`config.mk`:
```
export PLATFORM = asap7
export DESIGN_NAME = wb_pipe_reg_flat
export DESIGN_NICKNAME = d
export VERILOG_FILES = /design/src/rtl/wb_pkg.sv /design/src/rtl/wb_pipe_reg_if.sv /design/src/rtl/wb_pipe_slot.sv /design/src/rtl/wb_pipe_reg.sv /design/src/flat_wrapper.sv
export SDC_FILE = /design/constraint.sdc
export NUM_CORES = 1
export LEC_CHECK = 0
export BUFFER_PORTS_ARGS = -buffer_cell BUFx2_ASAP7_75t_R
export CAP_MARGIN = 20
export CORE_MARGIN = 0.75
export CORE_UTILIZATION = 52
export CORNER = TC
export DETAILED_ROUTE_END_ITERATION = 8
export PLACE_DENSITY = 0.92
export SETUP_SLACK_MARGIN = 10.0
export SLEW_MARGIN = 25
export SYNTH_ARGS = -nofsm -noshare
export SYNTH_HDL_FRONTEND = slang
export SYNTH_HIERARCHICAL = 1
export SYNTH_MINIMUM_KEEP_SIZE = 0
export SYNTH_SLANG_ARGS = --single-unit
export TNS_END_PERCENT = 100
```
`constraint.sdc`:
```
# times in ps, capacitances in fF
create_clock -name clk -period 350 [get_ports clk]
set_input_delay 35 -clock clk [delete_from_list [all_inputs] [get_ports clk]]
set_output_delay 35 -clock clk [all_outputs]
set_load 2 [all_outputs]
```
`src/rtl/wb_pkg.sv`:
```
// Shared types and constants for the write-back pipeline register.
// Holds the default-width bundle used by consumers that do not override DW/RW.
package wb_pkg;
  localparam int DW_DEF   = 32;
  localparam int RW_DEF   = 5;
  localparam int ZERO_REG = 0;

  typedef struct packed {
    logic [DW_DEF-1:0] wd;
    logic [RW_DEF-1:0] rd;
    logic              regw;
    logic              mem2r;
  } wb_pl_t;
endpackage

```
`src/rtl/wb_pipe_reg_if.sv`:
```
// MEM -> WB bundle handshake: upstream (in_*) and write-back (out_*) sides.
interface wb_pipe_reg_if
  import wb_pkg::*;
#(
  parameter int DW = DW_DEF,
  parameter int RW = RW_DEF
);
  logic          in_valid;
  logic          in_ready;
  logic [DW-1:0] in_wd;
  logic [RW-1:0] in_rd;
  logic          in_regw;
  logic          in_mem2r;
  logic          out_valid;
  logic          out_ready;
  logic [DW-1:0] out_wd;
  logic [RW-1:0] out_rd;
  logic          out_regw;
  logic          out_mem2r;

  modport master (
    output in_valid, in_wd, in_rd, in_regw, in_mem2r, out_ready,
    input  in_ready, out_valid, out_wd, out_rd, out_regw, out_mem2r
  );

  modport slave (
    input  in_valid, in_wd, in_rd, in_regw, in_mem2r, out_ready,
    output in_ready, out_valid, out_wd, out_rd, out_regw, out_mem2r
  );
endinterface

```
`src/rtl/wb_pipe_slot.sv`:
```
// One pipeline slot: valid flag plus payload, with load enable, flush and async reset.
module wb_pipe_slot #(
  parameter int W = 1
) (
  input  logic         clk,
  input  logic         rst_n,
  input  logic         flush,
  input  logic         ld,
  input  logic         d_vld,
  input  logic [W-1:0] d_pl,
  output logic         q_vld,
  output logic [W-1:0] q_pl
);
  always_ff @(posedge clk or negedge rst_n) begin
    if (!rst_n) begin
      q_vld <= 1'b0;
      q_pl  <= '0;
    end else begin
      if (flush)   q_vld <= 1'b0;
      else if (ld) q_vld <= d_vld;
      // Bubbles moving in leave the old payload in place; only real data is written.
      if (!flush && ld && d_vld) q_pl <= d_pl;
    end
  end
endmodule

```
`src/rtl/wb_pipe_reg.sv`:
```
// Elastic MEM->WB pipeline register: STAGES slots, backpressure, flush,
// occupancy count and a combinational forwarding lookup for the hazard unit.
module wb_pipe_reg
  import wb_pkg::*;
#(
  parameter int DW     = DW_DEF,
  parameter int RW     = RW_DEF,
  parameter int STAGES = 1
) (
  input  logic                             clk,
  input  logic                             rst_n,
  input  logic                             flush,
  wb_pipe_reg_if.slave                     bus,
  output logic [$clog2(STAGES+1)-1:0]      occupancy,
  input  logic [RW-1:0]                    q_rs,
  output logic                             q_hit,
  output logic [DW-1:0]                    q_data
);
  localparam int OW = $clog2(STAGES+1);

  typedef struct packed {
    logic [DW-1:0] wd;
    logic [RW-1:0] rd;
    logic          regw;
    logic          mem2r;
  } pl_t;

  logic [STAGES-1:0]       vld;
  logic [STAGES-1:0]       adv;
  pl_t  [STAGES-1:0]       pl_q;
  pl_t                     in_pl;
  logic [OW-1:0]           occ_q;
  logic                    acc, cons;

  assign in_pl = '{wd: bus.in_wd, rd: bus.in_rd, regw: bus.in_regw, mem2r: bus.in_mem2r};

  // A slot may move when every slot from it to the tail is full only if the tail drains.
  always_comb begin
    logic all_v;
    all_v = 1'b1;
    adv   = '0;
    for (int i = STAGES-1; i >= 0; i--) begin
      all_v  = all_v & vld[i];
      adv[i] = bus.out_ready | !all_v;
    end
  end

  for (genvar i = 0; i < STAGES; i++) begin : g_slot
    logic d_vld;
    pl_t  d_pl;
    if (i == 0) begin : g_head
      assign d_vld = bus.in_valid;
      assign d_pl  = in_pl;
    end else begin : g_body
      assign d_vld = vld[i-1];
      assign d_pl  = pl_q[i-1];
    end
    wb_pipe_slot #(.W($bits(pl_t))) u_slot (
      .clk   (clk),
      .rst_n (rst_n),
      .flush (flush),
      .ld    (adv[i]),
      .d_vld (d_vld),
      .d_pl  (d_pl),
      .q_vld (vld[i]),
      .q_pl  (pl_q[i])
    );
  end

  assign bus.in_ready  = adv[0];
  assign bus.out_valid = vld[STAGES-1];
  assign bus.out_wd    = pl_q[STAGES-1].wd;
  assign bus.out_rd    = pl_q[STAGES-1].rd;
  assign bus.out_mem2r = pl_q[STAGES-1].mem2r;
  // Never let the register file write from a bubble.
  assign bus.out_regw  = pl_q[STAGES-1].regw & vld[STAGES-1];

  assign acc  = bus.in_valid & adv[0];
  assign cons = vld[STAGES-1] & bus.out_ready;

  always_ff @(posedge clk or negedge rst_n) begin
    if (!rst_n)     occ_q <= '0;
    else if (flush) occ_q <= '0;
    else            occ_q <= occ_q + OW'(acc) - OW'(cons);
  end
  assign occupancy = occ_q;

  // Scan oldest to youngest so the youngest match wins.
  always_comb begin
    q_hit  = 1'b0;
    q_data = '0;
    for (int i = STAGES-1; i >= 0; i--) begin
      if (vld[i] && pl_q[i].regw && (pl_q[i].rd == q_rs) && (q_rs != RW'(ZERO_REG))) begin
        q_hit  = 1'b1;
        q_data = pl_q[i].wd;
      end
    end
  end
endmodule

```
`src/flat_wrapper.sv`:
```
// flat-port wrapper written by rule: the top's interface ports become plain ports
module wb_pipe_reg_flat import wb_pkg::*;
#(
  parameter int DW     = DW_DEF,
  parameter int RW     = RW_DEF,
  parameter int STAGES = 1
)
  (clk, rst_n, flush, occupancy, q_rs, q_hit, q_data, bus_in_valid, bus_in_wd, bus_in_rd, bus_in_regw, bus_in_mem2r, bus_out_ready, bus_in_ready, bus_out_valid, bus_out_wd, bus_out_rd, bus_out_regw, bus_out_mem2r);
  wb_pipe_reg_if #(.DW(DW), .RW(RW)) bus_i ();
  input  logic clk;
  input  logic rst_n;
  input  logic flush;
  output logic [$clog2(STAGES+1)-1:0] occupancy;
  input  logic [RW-1:0] q_rs;
  output logic q_hit;
  output logic [DW-1:0] q_data;
  input wire logic [$bits(bus_i.in_valid)-1:0] bus_in_valid;
  input wire logic [$bits(bus_i.in_wd)-1:0] bus_in_wd;
  input wire logic [$bits(bus_i.in_rd)-1:0] bus_in_rd;
  input wire logic [$bits(bus_i.in_regw)-1:0] bus_in_regw;
  input wire logic [$bits(bus_i.in_mem2r)-1:0] bus_in_mem2r;
  input wire logic [$bits(bus_i.out_ready)-1:0] bus_out_ready;
  output wire logic [$bits(bus_i.in_ready)-1:0] bus_in_ready;
  output wire logic [$bits(bus_i.out_valid)-1:0] bus_out_valid;
  output wire logic [$bits(bus_i.out_wd)-1:0] bus_out_wd;
  output wire logic [$bits(bus_i.out_rd)-1:0] bus_out_rd;
  output wire logic [$bits(bus_i.out_regw)-1:0] bus_out_regw;
  output wire logic [$bits(bus_i.out_mem2r)-1:0] bus_out_mem2r;
  assign bus_i.in_valid = bus_in_valid;
  assign bus_i.in_wd = bus_in_wd;
  assign bus_i.in_rd = bus_in_rd;
  assign bus_i.in_regw = bus_in_regw;
  assign bus_i.in_mem2r = bus_in_mem2r;
  assign bus_i.out_ready = bus_out_ready;
  assign bus_in_ready = bus_i.in_ready;
  assign bus_out_valid = bus_i.out_valid;
  assign bus_out_wd = bus_i.out_wd;
  assign bus_out_rd = bus_i.out_rd;
  assign bus_out_regw = bus_i.out_regw;
  assign bus_out_mem2r = bus_i.out_mem2r;
  wb_pipe_reg #(.DW(DW), .RW(RW), .STAGES(STAGES)) u_core (.clk(clk), .rst_n(rst_n), .flush(flush), .bus(bus_i), .occupancy(occupancy), .q_rs(q_rs), .q_hit(q_hit), .q_data(q_data));
endmodule
```
==> results of run 1 <==
-- layout make-up --
type / instances / area, um2
well taps: 58 / 1.69
tie cells: 41 / 1.79
clock inverters: 1 / 0.0729
repair buffers: 139 / 11.5
clock buffers: 7 / 0.612
multi-input cells: 130 / 13.4
fillers: 324 / 15.4
inverters: 48 / 2.16
flip-flops and latches: 41 / 15.5
-- worst max path at each step --
| stage | start | end | slack, ps | cells past startpoint |
|---|---|---|---|---|
| 6_report | u_core/g_slot[0].u_slot/q_vld$_DFFE_PN0P_ | q_data[14] | 12 | 7 |
| 2_1_floorplan | u_core/g_slot[0].u_slot/q_vld$_DFFE_PN0P_ | q_data[11] | 78 | 6 |
| 3_5_place_dp | u_core/g_slot[0].u_slot/q_vld$_DFFE_PN0P_ | q_data[0] | 52 | 6 |
| 4_1_cts | u_core/g_slot[0].u_slot/q_vld$_DFFE_PN0P_ | q_data[14] | 12 | 7 |
| 3_3_place_gp | u_core/g_slot[0].u_slot/q_vld$_DFFE_PN0P_ | q_data[2] | 57 | 6 |
| 5_1_grt | u_core/g_slot[0].u_slot/q_pl[3]$_DFFE_PN0P_ | q_data[30] | 3 | 7 |
-- state kept, by name, summed over array words and instances, names as in the netlist --
| name | flops |
|---|---|
| u_core/g_slot.u_slot/q_pl | 39 |
| u_core/g_slot.u_slot/q_vld | 1 |
| u_core/occupancy | 1 |
-- worst reg2reg max path: cells and delay by family (launching register included) --
family	cells	stage delay (ps)
AO/OA/AOI/OAI	1	17
flip-flops	1	70
buffers and inverters	3	93
AND/OR/NAND/NOR	2	71
-- metal layers --
metal / vias up / global-route usage, %
M7: - / 0
M6: 0 / 0
M5: 0 / 4.16
M4: 69 / 5.60
M3: 296 / 22.5
M2: 1541 / 24.7
M1: 1110 / -
-- kinds of logic after synthesis --
family                 synth area share, %
AND/OR/NAND/NOR                       26.4
XOR/XNOR                              1.45
buffers and inverters                 12.3
flip-flops                            47.0
AO/OA/AOI/OAI                         12.6
other                                0.264
-- cells in the mapped netlist, drive strengths merged --
| cell | number | share of area, % |
|---|---|---|
| DFFASRHQN | 41 | 47 |
| BUF | 21 | 5.9 |
| OR3 | 2 | 0.53 |
| AND4 | 58 | 18 |
| NAND2 | 2 | 0.53 |
| OA21 | 1 | 0.31 |
| XOR2 | 1 | 0.48 |
| AOI221 | 1 | 0.62 |
| OR4 | 1 | 0.31 |
| OA211 | 1 | 0.35 |
| XNOR2 | 2 | 0.97 |
| AND2 | 17 | 6.6 |
| AND3 | 1 | 0.26 |
| INV | 48 | 6.4 |
| TIEHI | 2 | 0.26 |
| AOI21 | 1 | 0.35 |
| OAI21 | 1 | 0.35 |
| AO21 | 40 | 11 |
| NOR2 | 1 | 0.26 |
-- stage by stage --
| step | setup WS [ps] | total power, uW | cells | util [%] | instance area, um2 |
|---|---|---|---|---|---|
| after floorplan | 78.2 | 225 | 281 | - | 34.8 |
| after global placement | 56.5 | 263 | 447 | 70.9 | 44.1 |
| after detailed placement | 52.3 | 266 | 447 | 70.9 | 44.1 |
| after CTS | 11.7 | 338 | 462 | 73.3 | 45.6 |
| after global routing | 2.92 | 353 | 465 | 75.3 | 46.8 |
| final | 12.0 | 341 | 465 | 75.3 | 46.8 |
-- power breakdown --
part | total [uW] | switching (uW) | internal (uW)
clock network | 73.7 | 45.6 | 28.1
registers | 141 | 6.41 | 134
logic | 127 | 72.4 | 54.5
-- timing repair --
item                                    in CTS  in global routing
hold buffers                                 2                  0
endpoints found under the setup margin      15                 14
hold endpoints to repair                     1                  0
gates resized for setup                      7                 37
pin swaps                                    1                  2
setup buffers                                4                  3
gates cloned                                 1                  0
==> out/summary.txt, run 1 <==
Worst-Margin Slew -> 186 ps
Max Used Layer -> M5
First-pass GRT wire length -> 1.31 mm
Num ports -> 124
Final setup vio count -> 0
Mapped Cells -> 242
Skew final -> 4.51 ps
CP cell instances -> INVx2 > AND2x4 > OA21x2 > AND4x2 > BUFx6f > AND2x4 > BUFx6f
CTS tree -> built
PortBufs -> 123
Avg Cell Area, Syn -> 0.137 um2
Number of vias per cell -> 6.49
Crit Reg-Reg Startpoint -> u_core/g_slot[0].u_slot/q_vld$_DFFE_PN0P_
Worst endpoint data arrival time -> 303 ps
Register area share after synthesis -> 47.0%
CTS Buffer Depth -> 2
M2 WL -> 280 um
Die area -> 89.8 um2
Worst IR Drop VDD -> 1720 uV
Overall Global Routing Usage -> 11.6%
Routed wl M3 -> 397 um
P per Cell Area -> 7290 nW/um2
Library cells used by synthesis -> 25
Worst path max stage delay -> 71 ps
HP Class -> primary input to asynchronous set/reset pin
Yosys warns -> 34
Worst hold slack -> 6.71 ps
#FFs+latches synth -> 41
Worst reg2reg endpoint -> u_core/g_slot[0].u_slot/q_pl[0]$_DFFE_PN0P_
Most common cell after layout, fill and taps aside -> BUFx2
MaxCap Viol Count -> 0
Clock root cell -> BUFx2
Critical path peak fanout -> 5
Clock sinks -> 41
Outcome -> finished clean
Final Hold Viols -> 0
Total gr overflow -> 0
Tcrit/Tclk final -> 96.6%
GP Congestion -> 0.536
WS Path Type -> flop to primary output
Crit path required time -> 315 ps
Post-Syn Area -> 33.1 um2
H-tree Lvls -> 2
Iter 0 DRT Violations -> 63
Core Region -> 62.2 um2
Die H -> 9.48 um
Crit path launch type -> flop
Slew Viols, Final -> 0
Worst-Skew Late Latency -> 55 ps
Most frequent cells in the layout -> BUFx2 (117), AND4x1 (57), INVx1 (44)
Dpl hpwl -> 601 um
Layout area overhead -> 41.4%
Fmax -> 2960 MHz
Effective utilization at floorplan -> 53.2%
Avg WL per Cell -> 1.83 um
Routed WL -> 851 um
Crit. End Element -> primary output
Max_slew headroom -> 41.8%
Worst path top cell family by delay -> simple AND/OR/NAND/NOR gates
Die width -> 9.48 um
R2r setup slk -> 83 ps
Detailed-route DRC error count -> 0
Leakage power -> 0.0387 uW
Crit path time final -> 338 ps
Clk slew on worst S/H paths -> 38 ps
Vias in the first global route -> 2931
Total Nets Final -> 455
Total CTS buffers -> 5
Row count -> 29
Largest net degree at the start of global routing -> 42
Setup TNS -> 0 ps
FF-to-FF path depth -> 6
Buffers & Inverters on Critical Path -> 3
RSZ-0062 raised after global routing -> yes
Antenna cells -> 0
Initial DRT Pass Iterations -> 4
Layout cell share with drive strength beyond 1 -> 42.8%
Crit-path slowest cell -> DFFASRHQNx1
Total number of vias -> 3016
Routed wl M4 -> 127 um
Post-DRT Antenna Nets -> 0
(Power assumes the default switching activity.)
==> run 2, diff against run 1 <==
- CORE_UTILIZATION: 52 -> 48
- PLACE_DENSITY: 0.92 -> 0.93
- clock period: 350 -> 320 ps (I/O delays scaled with it)
==> out/summary.txt, run 2 (synthesis gave the netlist of run 1 again) <==
Outcome -> finished with violations
Failing checks -> negative setup slack
Crit path required time -> 288 ps (-27 ps)
Worst-Margin Slew -> 192 ps (+5.48 ps)
Total number of vias -> 3060 (+1.5%)
Vias in the first global route -> 2923 (-0.27%)
RSZ-0062 raised after global routing -> yes
WS Path Type -> flop to primary output
P per Cell Area -> 7760 nW/um2 (+6.4%)
Row count -> 30 (+3.4%)
Dpl hpwl -> 602 um (+0.28%)
Core Region -> 66.9 um2 (+7.7%)
Worst endpoint data arrival time -> 294 ps (-9 ps)
Clk slew on worst S/H paths -> 35 ps (-3 ps)
Fmax -> 3070 MHz
Routed wl M4 -> 103 um (-19%)
M2 WL -> 295 um (+5.4%)
Place WS -> 21.8 ps (-30.5 ps)
Clock sinks -> 41 (unchanged)
MaxCap Viol Count -> 0 (unchanged)
Leakage power -> 0.0399 uW (+3.1%)
FILL cells -> 349 (+7.7%)
Post-DRT Antenna Nets -> 0 (unchanged)
Die H -> 9.80 um (+3.4%)
Avg WL per Cell -> 1.89 um (+3.1%)
Iter 0 DRT Violations -> 68 (+7.9%)
Effective utilization at floorplan -> 49.5% (-3.8 points)
Largest register FFs -> 39 (unchanged)
Worst IR Drop VDD -> 1940 uV (+13%)
Final setup vio count -> 14 (+14)
Max_slew headroom -> 40.1% (-1.7 points)
Slew Viols, Final -> 0 (unchanged)
Placed Area -> 44.1 um2 (unchanged)
Crit path launch type -> flop
HP Class -> primary input to asynchronous set/reset pin
Routed WL -> 879 um (+3.3%)
Critical path peak fanout -> 5 (unchanged)
Clock root cell -> BUFx2
Skew final -> 3.77 ps (-0.738 ps)
Crit. End Element -> primary output
Detailed-route DRC error count -> 0 (unchanged)
Largest net degree at the start of global routing -> 42 (unchanged)
Total gr overflow -> 0 (unchanged)
Tcrit/Tclk final -> 102%
Worst-Skew Late Latency -> 53 ps (-2 ps)
Largest register by flop count -> u_core/g_slot.u_slot/q_pl
Most frequent cells in the layout -> BUFx2 (100), AND4x1 (57), INVx1 (44)
First-pass GRT wire length -> 1.39 mm (+6.2%)
Most common cell after layout, fill and taps aside -> BUFx2
Total Nets Final -> 454 (-0.22%)
PortBufs -> 123 (unchanged)
CTS tree -> built
Num ports -> 124 (unchanged)
Final Hold Viols -> 0 (unchanged)
Antenna cells -> 0 (unchanged)
Final worst slack -> -6.07 ps (-18.1 ps)
Layout cell share with drive strength beyond 1 -> 42.6% (-0.14 points)
Die area -> 96.1 um2 (+7.0%)
GP Congestion -> 0.521 (-2.8%)
CTS Buffer Depth -> 2 (unchanged)
Crit path time final -> 326 ps
Design Area, Final -> 47.0 um2 (+0.50%)
Number of vias per cell -> 6.57 (+1.2%)
H-tree Lvls -> 2 (unchanged)
Die width -> 9.80 um (+3.4%)
Overall Global Routing Usage -> 11.2% (-0.36 points)
Layout area overhead -> 42.1%
Total CTS buffers -> 5 (unchanged)
Routed wl M3 -> 432 um (+8.8%)
Initial DRT Pass Iterations -> 3 (-1)
==> run 2: changes by cell type in the layout (fill, tap and decap cells not counted) <==
cell / change
BUFx2: -17
BUFx3: +16
BUFx4f: +1
BUFx6f: +1
BUFx8: -1
INVx3: -1
==> run 2: cell type report <==
| class | count | area, um2 | share of cell area, % |
|---|---|---|---|
| Timing Repair Buffer | 138 | 11.8 | 25.0 |
| Clock buffer | 8 | 0.583 | 1.24 |
| Multi-Input combinational cell | 130 | 13.4 | 28.6 |
| Tap cell | 60 | 1.75 | 3.72 |
| Sequential cell | 41 | 15.5 | 33.1 |
| Tie cell | 41 | 1.79 | 3.81 |
| Inverter | 48 | 2.16 | 4.59 |
==> run 2: power breakdown <==
part	switching, uW	internal (uW)
combinational	79.5	59.6
clock	46.8	25.0
sequential	7.10	147
==> run 2: layer usage <==
metal | share of wire (%) | vias up | global-route usage [%]
M7 | 0 | - | 0
M6 | 0 | 0 | 0
M5 | 5.2 | 2 | 4.56
M4 | 12 | 66 | 4.70
M3 | 49 | 270 | 22.6
M2 | 34 | 1614 | 23.0
M1 | - | 1108 | -
==> run 2: through the flow <==
stage	utilization [%]	cells	setup TNS (ps)	power, uW	hold slack [ps]
CTS	69.5	466	-61.2	365	3.40
finish	70.3	466	-63.5	365	4.45
global route	70.3	466	-282	378	0.457
detailed placement	65.9	449	0	290	48.1
global placement	65.9	449	0	288	49.0
floorplan	-	281	0	246	10.8
==> run 2: final timing paths <==
kind | startpoint | slack [ps] | cells after the start | endpoint
worst min register to register | u_core/g_slot[0].u_slot/q_pl[0]$_DFFE_PN0P_ | 69 | 2 | u_core/g_slot[0].u_slot/q_pl[0]$_DFFE_PN0P_
worst max register to register | u_core/g_slot[0].u_slot/q_vld$_DFFE_PN0P_ | 49 | 7 | u_core/g_slot[0].u_slot/q_pl[28]$_DFFE_PN0P_
max in group asynchronous | rst_n | 270 | 1 | u_core/g_slot[0].u_slot/q_pl[20]$_DFFE_PN0P_
worst max-delay path | u_core/g_slot[0].u_slot/q_pl[3]$_DFFE_PN0P_ | -6 | 7 | q_data[8]
min in group clk | bus_in_wd[0] | 5 | 3 | u_core/g_slot[0].u_slot/q_pl[7]$_DFFE_PN0P_
worst min-delay path | rst_n | 4 | 1 | u_core/g_slot[0].u_slot/q_pl[0]$_DFFE_PN0P_
==> run 2: what timing repair did <==
action,4_1_cts,5_1_grt
hold endpoints to repair,1,0
resized for setup,42,28
hold buffers,2,0
gates cloned,1,0
pin swaps,3,4
endpoints found under the setup margin,33,34
setup buffers,6,0
==> run 2: critical path, stage by stage (launching register included) <==
cell	delay, ps
DFFASRHQNx1	65
INVx2	13
XOR2x2	28
AOI221x1	21
AND4x2	49
BUFx6f	23
AND2x2	22
BUFx6f	16
==> run 3, diff against run 2 <==
- HOLD_SLACK_MARGIN: unset -> 8.0
- SYNTH_HIERARCHICAL: 1 -> unset
- SYNTH_MINIMUM_KEEP_SIZE: 0 -> unset
==> out/summary.txt, run 3 <==
Final setup vio count -> 33 (+19)
Worst path top cell family by delay -> simple AND/OR/NAND/NOR gates
Layout cell share with drive strength beyond 1 -> 49.9% (+7.3 points)
Crit-path slowest cell -> DFFASRHQNx1
Worst path max stage delay -> 73 ps (+8 ps)
MaxCap Viol Count -> 0 (unchanged)
Synth top area share -> 46.4% (-0.57 points)
Overall Global Routing Usage -> 10.1% (-1.1 points)
Crit. End Element -> primary output
Total Nets Final -> 516 (+14%)
Outcome -> finished with violations
P per Cell Area -> 8020 nW/um2 (+3.3%)
Num ports -> 124 (unchanged)
GP Congestion -> 0.544 (+4.4%)
Detailed-route DRC error count -> 0 (unchanged)
Crit path required time -> 288 ps (about the same)
Iter 0 DRT Violations -> 57 (-16%)
Clock root cell -> BUFx2
Die area -> 97.1 um2 (+1.0%)
Skew final -> 3.13 ps (-0.646 ps)
Yosys warns -> 1 (-97%)
Failing checks -> negative setup slack
Clock sinks -> 41 (unchanged)
PortBufs -> 123 (unchanged)
Library cells used by synthesis -> 21 (-16%)
CTS tree -> built
Most frequent cells in the layout -> BUFx2 (165), NOR2x1 (60), INVx1 (44)
Initial DRT Pass Iterations -> 4 (+1)
Asr flop ratio synth -> 100% (unchanged)
First-pass GRT wire length -> 1.27 mm (-8.8%)
Routed WL -> 849 um (-3.4%)
Largest register FFs -> 39 (unchanged)
Final Hold Viols -> 0 (unchanged)
Setup TNS -> -600 ps (-537 ps)
WS Path Type -> flop to primary output
Avg WL per Cell -> 1.61 um (-15%)
RSZ-0062 raised after global routing -> yes
Tcrit/Tclk final -> 107% (+5.0 points)
Overall Power -> 409 uW (+12%)
Vias in the first global route -> 2793 (-4.4%)
Fmax -> 2920 MHz (-4.6%)
Leakage power -> 0.0401 uW (+0.29%)
Top cells by area, synth -> DFFASRHQNx1 (46%), NOR2x1 (17%), AO21x1 (10%), BUFx2 (9.6%), INVx1 (5.7%)
Avg Cell Area, Syn -> 0.126 um2 (-7.6%)
FILL cells -> 297 (-15%)
Buffers & Inverters on Critical Path -> 1 (-2)
HP Class -> primary input to flop
Number of vias per cell -> 5.69 (-13%)
Worst IR Drop VDD -> 2710 uV (+39%)
Post-Syn Area -> 33.5 um2 (+1.2%)
Final worst slack -> -21.9 ps (-15.9 ps)
Antenna cells -> 0 (unchanged)
Row count -> 30 (unchanged)
Largest area contributor in the netlist -> DFFASRHQNx1
Largest register by flop count -> u_core.g_slot.u_slot.q_pl
Slew Viols, Final -> 0 (unchanged)
Worst-Margin Slew -> 182 ps (-9.77 ps)
Critical path peak fanout -> 5 (unchanged)
Crit path time final -> 342 ps (+15.9 ps)
Largest net degree at the start of global routing -> 79 (+88%)
Worst-Skew Late Latency -> 51 ps (-2 ps)
Total CTS buffers -> 5 (unchanged)
Layout area overhead -> 52.4%
Max_slew headroom -> 43.2% (+3.1 points)
Most frequent cell after synthesis -> NOR2x1
Commonest cells post-synth -> NOR2x1 (67), BUFx2 (44), INVx1 (44), DFFASRHQNx1 (41), AO21x1 (39)
Total gr overflow -> 0 (unchanged)
Mapped Cells -> 265 (+9.5%)
Most common cell after layout, fill and taps aside -> BUFx2
CP cell instances -> XOR2x2 > OA211x2 > AND2x2 > AND5x1 > BUFx2
H-tree Lvls -> 2 (unchanged)
Post-DRT Antenna Nets -> 0 (unchanged)
Dpl hpwl -> 505 um (-16%)
Die width -> 9.85 um (+0.52%)
Commonest register cell after synthesis -> DFFASRHQNx1
CTS Buffer Depth -> 2 (unchanged)
Total number of vias -> 2999 (-2.0%)
Register area share after synthesis -> 46.4% (-0.57 points)
Worst endpoint data arrival time -> 310 ps (+16 ps)
Worst hold slack -> 9.62 ps (+5.17 ps)
Effective utilization at floorplan -> 49.7% (+0.28 points)
#FFs+latches synth -> 41 (unchanged)
Die H -> 9.85 um (+0.52%)
Core Region -> 67.4 um2 (+0.65%)
Crit path launch type -> flop
Clk slew on worst S/H paths -> 37 ps (+2 ps)
run 3: changes by cell type in the layout (fill, tap and decap cells not counted), moves of 3 or more:
cell and delta:
BUFx2 +65, NOR2x1 +59, AND4x1 -56, AND2x4 -10, NOR2x2 +8, AND5x1 +5, BUFx6f -4, INVx2 -4
NAND3x2 +3
run 3: repair_timing:
action / in CTS / in global routing
hold buffers: 41 / 23
setup buffers: 10 / 0
endpoints found under the hold margin: 41 / 24
setup endpoints to repair: 33 / 33
resized for setup: 35 / 12
pin swaps: 7 / 5
cloned: 3 / 0
run 3: final cells by class:
type                            count  area, um2  area share, %
Timing Repair Buffer              201       16.1           31.6
Sequential cell                    41       15.5           30.4
Clock buffer                        7      0.612           1.20
Tap cell                           60       1.75           3.43
Inverter                           44       1.92           3.77
Tie cell                           41       1.79           3.51
Multi-Input combinational cell    133       13.3           26.1
run 3: final timing paths:
check | start | endpoint | slack (ps) | depth (start not counted)
max | u_core.g_slot[0].u_slot.q_pl[3]$_DFFE_PN0P_ | q_data[20] | -22 | 5
min | bus_in_wd[31] | u_core.g_slot[0].u_slot.q_pl[38]$_DFFE_PN0P_ | 10 | 3
max reg2reg | u_core.g_slot[0].u_slot.q_vld$_DFFE_PN0P_ | u_core.g_slot[0].u_slot.q_pl[25]$_DFFE_PN0P_ | 55 | 5
min reg2reg | u_core.g_slot[0].u_slot.q_pl[8]$_DFFE_PN0P_ | u_core.g_slot[0].u_slot.q_pl[8]$_DFFE_PN0P_ | 75 | 2
max in group asynchronous | rst_n | u_core.g_slot[0].u_slot.q_pl[33]$_DFFE_PN0P_ | 258 | 2
min in group asynchronous | rst_n | u_core.g_slot[0].u_slot.q_pl[7]$_DFFE_PN0P_ | 19 | 2
run 3: routing by layer:
metal,vias up,global-route usage (%),part of all wire [%],wire length [um]
M4,71,4.25,12,98
M6,0,0,0,0
M5,0,4.40,6.7,57
M2,1535,19.3,30,258
M1,1131,-,-,-
M7,-,0,0,0
M3,262,21.2,51,434
run 3: cells by family after synthesis:
| logic type | Yosys count | synth area share, % |
|---|---|---|
| buffers and inverters | 92 | 16.7 |
| and+or+nand+nor | 83 | 23.0 |
| AOI/OAI and AO/OA | 44 | 11.8 |
| DFF | 41 | 46.4 |
| xor gates and xnor gates | 4 | 1.91 |
| other | 1 | 0.131 |
run 3: tightest hold or removal path: stages:
cell	delay, ps
BUFx2	15
BUFx2	17
AO21x1	19
run 3: through the flow:
| step | setup slack, ps | utilization, % | instances | instance area, um2 |
|---|---|---|---|---|
| floorplan | 54.5 | - | 305 | 35.3 |
| global placement | 4.71 | 63.4 | 443 | 42.7 |
| detailed placement | -0.347 | 63.4 | 443 | 42.7 |
| CTS | -20.1 | 72.3 | 504 | 48.7 |
| global route | -32.6 | 75.8 | 527 | 51.1 |
| finish | -21.9 | 75.8 | 527 | 51.1 |
run 3: report_power, final:
part	leakage, uW	switching [uW]	internal, uW
combinational	0.0324	73.8	80.6
sequential	0.00701	28.1	150
clock	0.000648	46.9	29.5
total	0.0401	149	261
